## src/rtl/vending_machine_if.sv

```systemverilog
// vending_machine_if
//   Groups the price-table / purchase datapath signals of vending_machine.
//   Signals:
//     product_id   [2:0]  selected product, 0..7
//     price0..7    [7:0]  price inputs, loaded every cycle out of reset
//     amount_paid  [7:0]  credit inserted, 0 means no payment
//     decoder_out  [7:0]  one-hot decode of product_id
//     state        [1:0]  purchase FSM state
//     price        [7:0]  registered price of the selected product
//     change       [7:0]  change due
//   Modports:
//     master : keypad/coin front end side (drives selection, prices, credit)
//     slave  : vending_machine side
interface vending_machine_if;
    logic [2:0] product_id;
    logic [7:0] price0;
    logic [7:0] price1;
    logic [7:0] price2;
    logic [7:0] price3;
    logic [7:0] price4;
    logic [7:0] price5;
    logic [7:0] price6;
    logic [7:0] price7;
    logic [7:0] amount_paid;
    logic [7:0] decoder_out;
    logic [1:0] state;
    logic [7:0] price;
    logic [7:0] change;

    modport master (
        output product_id, price0, price1, price2, price3,
               price4, price5, price6, price7, amount_paid,
        input  decoder_out, state, price, change
    );

    modport slave (
        input  product_id, price0, price1, price2, price3,
               price4, price5, price6, price7, amount_paid,
        output decoder_out, state, price, change
    );
endinterface

```

## src/rtl/vending_machine.sv

```systemverilog
// vending_machine
//   Price-table and change-calculation core. Holds eight 8-bit product
//   prices in registers, selects one by product_id, decodes product_id to
//   one-hot, computes change and runs a 4-state purchase FSM.
//   Ports:
//     clk    : clock, all state updates on the rising edge
//     reset  : synchronous, active-low reset
//     vm     : vending_machine_if.slave (selection, prices, credit in;
//              decoder_out, state, price, change out)
//   Configuration:
//     VM_CHANGE_SAT_EN : when defined, change saturates to 0 on underpay;
//                        otherwise change is the raw 8-bit wrapped difference.
module vending_machine (
    input  logic              clk,
    input  logic              reset,
    vending_machine_if.slave  vm
);

    typedef enum logic [1:0] {
        IDLE     = 2'b00,
        CHECK    = 2'b01,
        DISPENSE = 2'b10,
        SHORT    = 2'b11
    } state_e;

    logic [7:0] price_q [8];
    state_e     state_q;
    state_e     state_d;
    logic [7:0] price_sel;
    logic [7:0] diff;
    logic       paid_enough;

    // Price table: reload every cycle while out of reset.
    always_ff @(posedge clk) begin
        if (!reset) begin
            for (int unsigned i = 0; i < 8; i++) begin
                price_q[i] <= '0;
            end
        end else begin
            price_q[0] <= vm.price0;
            price_q[1] <= vm.price1;
            price_q[2] <= vm.price2;
            price_q[3] <= vm.price3;
            price_q[4] <= vm.price4;
            price_q[5] <= vm.price5;
            price_q[6] <= vm.price6;
            price_q[7] <= vm.price7;
        end
    end

    assign price_sel   = price_q[vm.product_id];
    assign paid_enough = (vm.amount_paid >= price_sel);
    assign diff        = vm.amount_paid - price_sel;

    always_ff @(posedge clk) begin
        if (!reset) begin
            state_q <= IDLE;
        end else begin
            state_q <= state_d;
        end
    end

    // Compares use the price currently selected, so a product_id change
    // mid-purchase is honoured on the very next compare.
    always_comb begin
        state_d = state_q;
        case (state_q)
            IDLE:     state_d = (vm.amount_paid == '0) ? IDLE : CHECK;
            CHECK:    state_d = paid_enough ? DISPENSE : SHORT;
            DISPENSE: state_d = IDLE;
            SHORT: begin
                if (vm.amount_paid == '0) begin
                    state_d = IDLE;
                end else if (paid_enough) begin
                    state_d = DISPENSE;
                end else begin
                    state_d = SHORT;
                end
            end
            default:  state_d = IDLE;
        endcase
    end

    assign vm.decoder_out = 8'b0000_0001 << vm.product_id;
    assign vm.state       = state_q;
    assign vm.price       = price_sel;

`ifdef VM_CHANGE_SAT_EN
    assign vm.change = paid_enough ? diff : '0;
`else
    assign vm.change = diff;
`endif

endmodule

```

## src/flat_wrapper.sv

```systemverilog
// flat-port wrapper written by rule: the top's interface ports become plain ports
module vending_machine_flat 
  (clk, reset, vm_product_id, vm_price0, vm_price1, vm_price2, vm_price3, vm_price4, vm_price5, vm_price6, vm_price7, vm_amount_paid, vm_decoder_out, vm_state, vm_price, vm_change);
  vending_machine_if vm_i ();
  input  logic clk;
  input  logic reset;
  input wire logic [$bits(vm_i.product_id)-1:0] vm_product_id;
  input wire logic [$bits(vm_i.price0)-1:0] vm_price0;
  input wire logic [$bits(vm_i.price1)-1:0] vm_price1;
  input wire logic [$bits(vm_i.price2)-1:0] vm_price2;
  input wire logic [$bits(vm_i.price3)-1:0] vm_price3;
  input wire logic [$bits(vm_i.price4)-1:0] vm_price4;
  input wire logic [$bits(vm_i.price5)-1:0] vm_price5;
  input wire logic [$bits(vm_i.price6)-1:0] vm_price6;
  input wire logic [$bits(vm_i.price7)-1:0] vm_price7;
  input wire logic [$bits(vm_i.amount_paid)-1:0] vm_amount_paid;
  output wire logic [$bits(vm_i.decoder_out)-1:0] vm_decoder_out;
  output wire logic [$bits(vm_i.state)-1:0] vm_state;
  output wire logic [$bits(vm_i.price)-1:0] vm_price;
  output wire logic [$bits(vm_i.change)-1:0] vm_change;
  assign vm_i.product_id = vm_product_id;
  assign vm_i.price0 = vm_price0;
  assign vm_i.price1 = vm_price1;
  assign vm_i.price2 = vm_price2;
  assign vm_i.price3 = vm_price3;
  assign vm_i.price4 = vm_price4;
  assign vm_i.price5 = vm_price5;
  assign vm_i.price6 = vm_price6;
  assign vm_i.price7 = vm_price7;
  assign vm_i.amount_paid = vm_amount_paid;
  assign vm_decoder_out = vm_i.decoder_out;
  assign vm_state = vm_i.state;
  assign vm_price = vm_i.price;
  assign vm_change = vm_i.change;
  vending_machine u_core (.clk(clk), .reset(reset), .vm(vm_i));
endmodule
```

## config.mk

```make
export PLATFORM = ihp-sg13g2
export DESIGN_NAME = vending_machine_flat
export DESIGN_NICKNAME = d
export VERILOG_FILES = /design/src/rtl/vending_machine_if.sv /design/src/rtl/vending_machine.sv /design/src/flat_wrapper.sv
export SDC_FILE = /design/constraint.sdc
export NUM_CORES = 1
export LEC_CHECK = 0
export BUFFER_PORTS_ARGS = -buffer_cell sg13g2_buf_1
export CAP_MARGIN = 20
export CORE_UTILIZATION = 40
export DETAILED_ROUTE_END_ITERATION = 8
export PLACE_DENSITY = 0.67
export SETUP_SLACK_MARGIN = 0.02
export SKIP_CTS_REPAIR_TIMING = 1
export SYNTH_ARGS = -nofsm -noshare
export SYNTH_HDL_FRONTEND = slang
export SYNTH_SLANG_ARGS = --single-unit
```

## constraint.sdc

```tcl
create_clock -name clk -period 1.74 [get_ports clk]
set_clock_uncertainty 0.1 [all_clocks]
set_input_delay 0.174 -clock clk [delete_from_list [all_inputs] [get_ports clk]]
set_output_delay 0.174 -clock clk [all_outputs]
set_load 0.01 [all_outputs]
```

==> results.md <==
* Metal3 routed WL at 5.01 mm
* WL final at 12.7 mm
* Leakage at 0.391 uW
* Gpl congestion at 0.506
* Wire length on Metal2 at 7.41 mm
* Final net count at 664
* Pins over their fanout limit at 1
* Total gr overflow at 0
* Syn_area_per_cell at 19.4 um^2
* Sequential area share after synthesis at 56.1%
* CTS max path bufs at 2
* Synth-to-layout area growth at 53.1%
* Yosys reg bits at 66
* H-Tree Depth at 4
* Slew Limit Fails at 0
* Top fanout value on the critical path at 3
* Chip width at 155 um
* Slew HR at 90.3%
* Worst hold path class: input port to register
* Failing checks: max-fanout violations, negative setup slack
* # rows at 31
* GR Util All Layers at 6.62%
* Routed Antenna Nets at 0
* Worst vdd ir at 6.27 mV
* Post-route cell area at 8810 um^2
* Antenna Cells at 0
* Metal4 routed WL at 320 um
* Fin. Hold Viols at 0
* CTS tree: done
* Average wire per standard cell at 21.3 um
* Clock sink count at 66
* Die height at 155 um
* Pwr/cell area at 436 nW/um^2
* YS warnings at 1
* Highest Signal Layer: Metal5
* Final setup violation count at 4
* DP Area at 7260 um^2
* First DRT Iteration DRCs at 101
* Compound-Gate Fraction of Synth Area at 3.84%
* Fraction of layout cells with a size suffix above 1 at 7.18%
* Vias in the first global route at 2652
* Tap cells at 0
* WS Path Type: register to output pin
* Via density at 4.68
* Cell Count Post-Placement at 502
* Crit end category: output pin
* Die area at 24000 um^2
* CP required at 1.47 ns
* Period utilisation layout at 113%
* TNS Setup at -0.624 ns
* Outcome: complete, but fails checks
* Vias at 2803
* Yosys cell types at 33
* Mux cell area share after synthesis at 8.54%
* DP Wirelength at 9.60 mm
* Clock-pin transition on the worst setup and hold timing paths at 0.03 ns
* Post-synthesis cell count at 297
* Post-synthesis simple-gate area fraction at 23.6%
* XOR/XNOR Fraction of Synth Area at 3.53%
* Achievable clock frequency at 0.507 GHz
* RSZ-0062 raised after global routing: yes
* Starting Density at 41.1%
* Final worst slack at -0.233 ns
* I/O Pins at 103
* Max-cap violations at 0
* DRC violations left at 0
* Post-Syn Area at 5760 um^2
* Port Buf Inserts at 102
* Worst setup SP type: register
* Drt pass-1 iters at 5
* Initial antenna violation count at 0
* Worst slew pin tran at 0.243 ns
* Post-layout min period at 1.97 ns
* TritonCTS buffer count at 17
* First-pass GRT wire length at 17.3 mm
* Main combinational cell family by area after synthesis: simple AND/OR/NAND/NOR gates
* Worst-skew pair later-pin latency at 0.33 ns
* Largest net degree at the start of global routing at 17
* Arr. time, crit path at 1.70 ns
* CTS root buf: buf_4
* Non-Filler Instances at 599
* Core area at 14000 um^2
area by class of cell:
cell class,instances,area [um^2]
Timing Repair Buffer,220,2270
Inverter,12,68.9
Tie cell,66,479
Clock buffer,17,392
Fill cell,700,5190
Multi-Input combinational cell,204,2300
Clock inverter,14,76.2
Sequential cell,66,3230
Yosys cell counts:
cell | number | area [um^2]
nor2_1 | 12 | 87.1
a21oi_1 | 10 | 90.7
nor4_1 | 2 | 21.8
or2_1 | 3 | 27.2
buf_1 | 8 | 58.1
a21oi_2 | 1 | 14.5
o21ai_1 | 8 | 72.6
xor2_1 | 2 | 29.0
and4_1 | 1 | 14.5
mux4_1 | 10 | 381
inv_2 | 2 | 14.5
buf_4 | 2 | 29.0
nor2b_2 | 1 | 12.7
nand2b_1 | 8 | 72.6
and2_1 | 71 | 644
nand3_1 | 14 | 127
mux2_1 | 5 | 90.7
buf_16 | 1 | 45.4
xnor2_1 | 12 | 174
a22oi_1 | 4 | 43.4
inv_1 | 10 | 54.4
nor2_2 | 1 | 10.9
tiehi | 1 | 7.26
buf_8 | 1 | 23.6
nand2_1 | 18 | 131
nand3b_1 | 4 | 50.8
nand4_1 | 4 | 43.5
dfrbpq_1 | 66 | 3230
nor3_1 | 6 | 54.4
buf_2 | 2 | 18.1
and3_1 | 2 | 25.4
mux2_2 | 1 | 20.0
nor2b_1 | 4 | 36.3
through the flow:
step	setup slack [ns]	hold slack, ns	utilization, %	total power (uW)
2_1_floorplan	0.0222	0.165	-	2440
3_3_place_gp	-0.116	0.223	51.8	2600
3_5_place_dp	-0.154	0.225	51.8	2610
4_1_cts	-0.243	-0.124	55.2	3770
5_1_grt	-0.350	0.128	62.9	4020
6_report	-0.233	0.117	62.9	3850
worst max-delay path: stages (launching register included):
cell and delay [ns]:
dfrbpq_1 0.18, mux4_1 0.18, mux2_2 0.14, inv_2 0.03
o21ai_1 0.08, nand4_1 0.07, nand4_1 0.16, o21ai_1 0.12
nand3_1 0.12, a21oi_2 0.09, xnor2_1 0.10, buf_1 0.11
cells by family (layout without fill, tap and decap cells):
family | after synthesis | count (layout)
compound gates | 23 | 23
xor+xnor | 14 | 14
buf+inv | 26 | 263
flops | 66 | 66
mux | 16 | 16
other cells | 1 | 66
simple gates | 151 | 151
placed cells by master, fill, tap and decap left out, types with 5 or more instances in the layout:
cell type	n
buf_1	141
a21oi_1	9
nand2_1	17
nand2b_1	8
nor2_1	11
nor3_1	5
dfrbpq_1	66
tiehi	66
and2_1	71
nand3_1	14
xnor2_1	12
inv_1	24
buf_2	10
mux4_1	10
buf_8	20
dlygate4sd3_1	64
o21ai_1	8
report_power, final:
part	switching, uW	total, uW	internal [uW]
Combinational	240	535	296
Sequential	22.1	2160	2140
Clock	434	1150	716
state kept, by name, summed over array words and instances, names as in the netlist:
name             flops
u_core.price_q      64
u_core.vm.state      2
worst paths after layout:
kind,from,end,slack (ns),cells past startpoint
setup / recovery,u_core.price_q[4][1],vm_change[7],-0.23,11
hold / removal,vm_amount_paid[7],u_core.vm.state[0],0.12,4
setup reg to reg,u_core.price_q[4][1],u_core.vm.state[0],0.11,12
hold reg to reg,u_core.vm.state[0],u_core.vm.state[1],0.25,1
per-layer routing:
| metal | global-route usage [%] | vias to the layer above |
|---|---|---|
| Metal1 | - | 1573 |
| Metal3 | 10.0 | 61 |
| Metal2 | 17.3 | 1167 |
| Metal5 | 0 | - |
| Metal4 | 0 | 2 |
(Power assumes the default switching activity.)
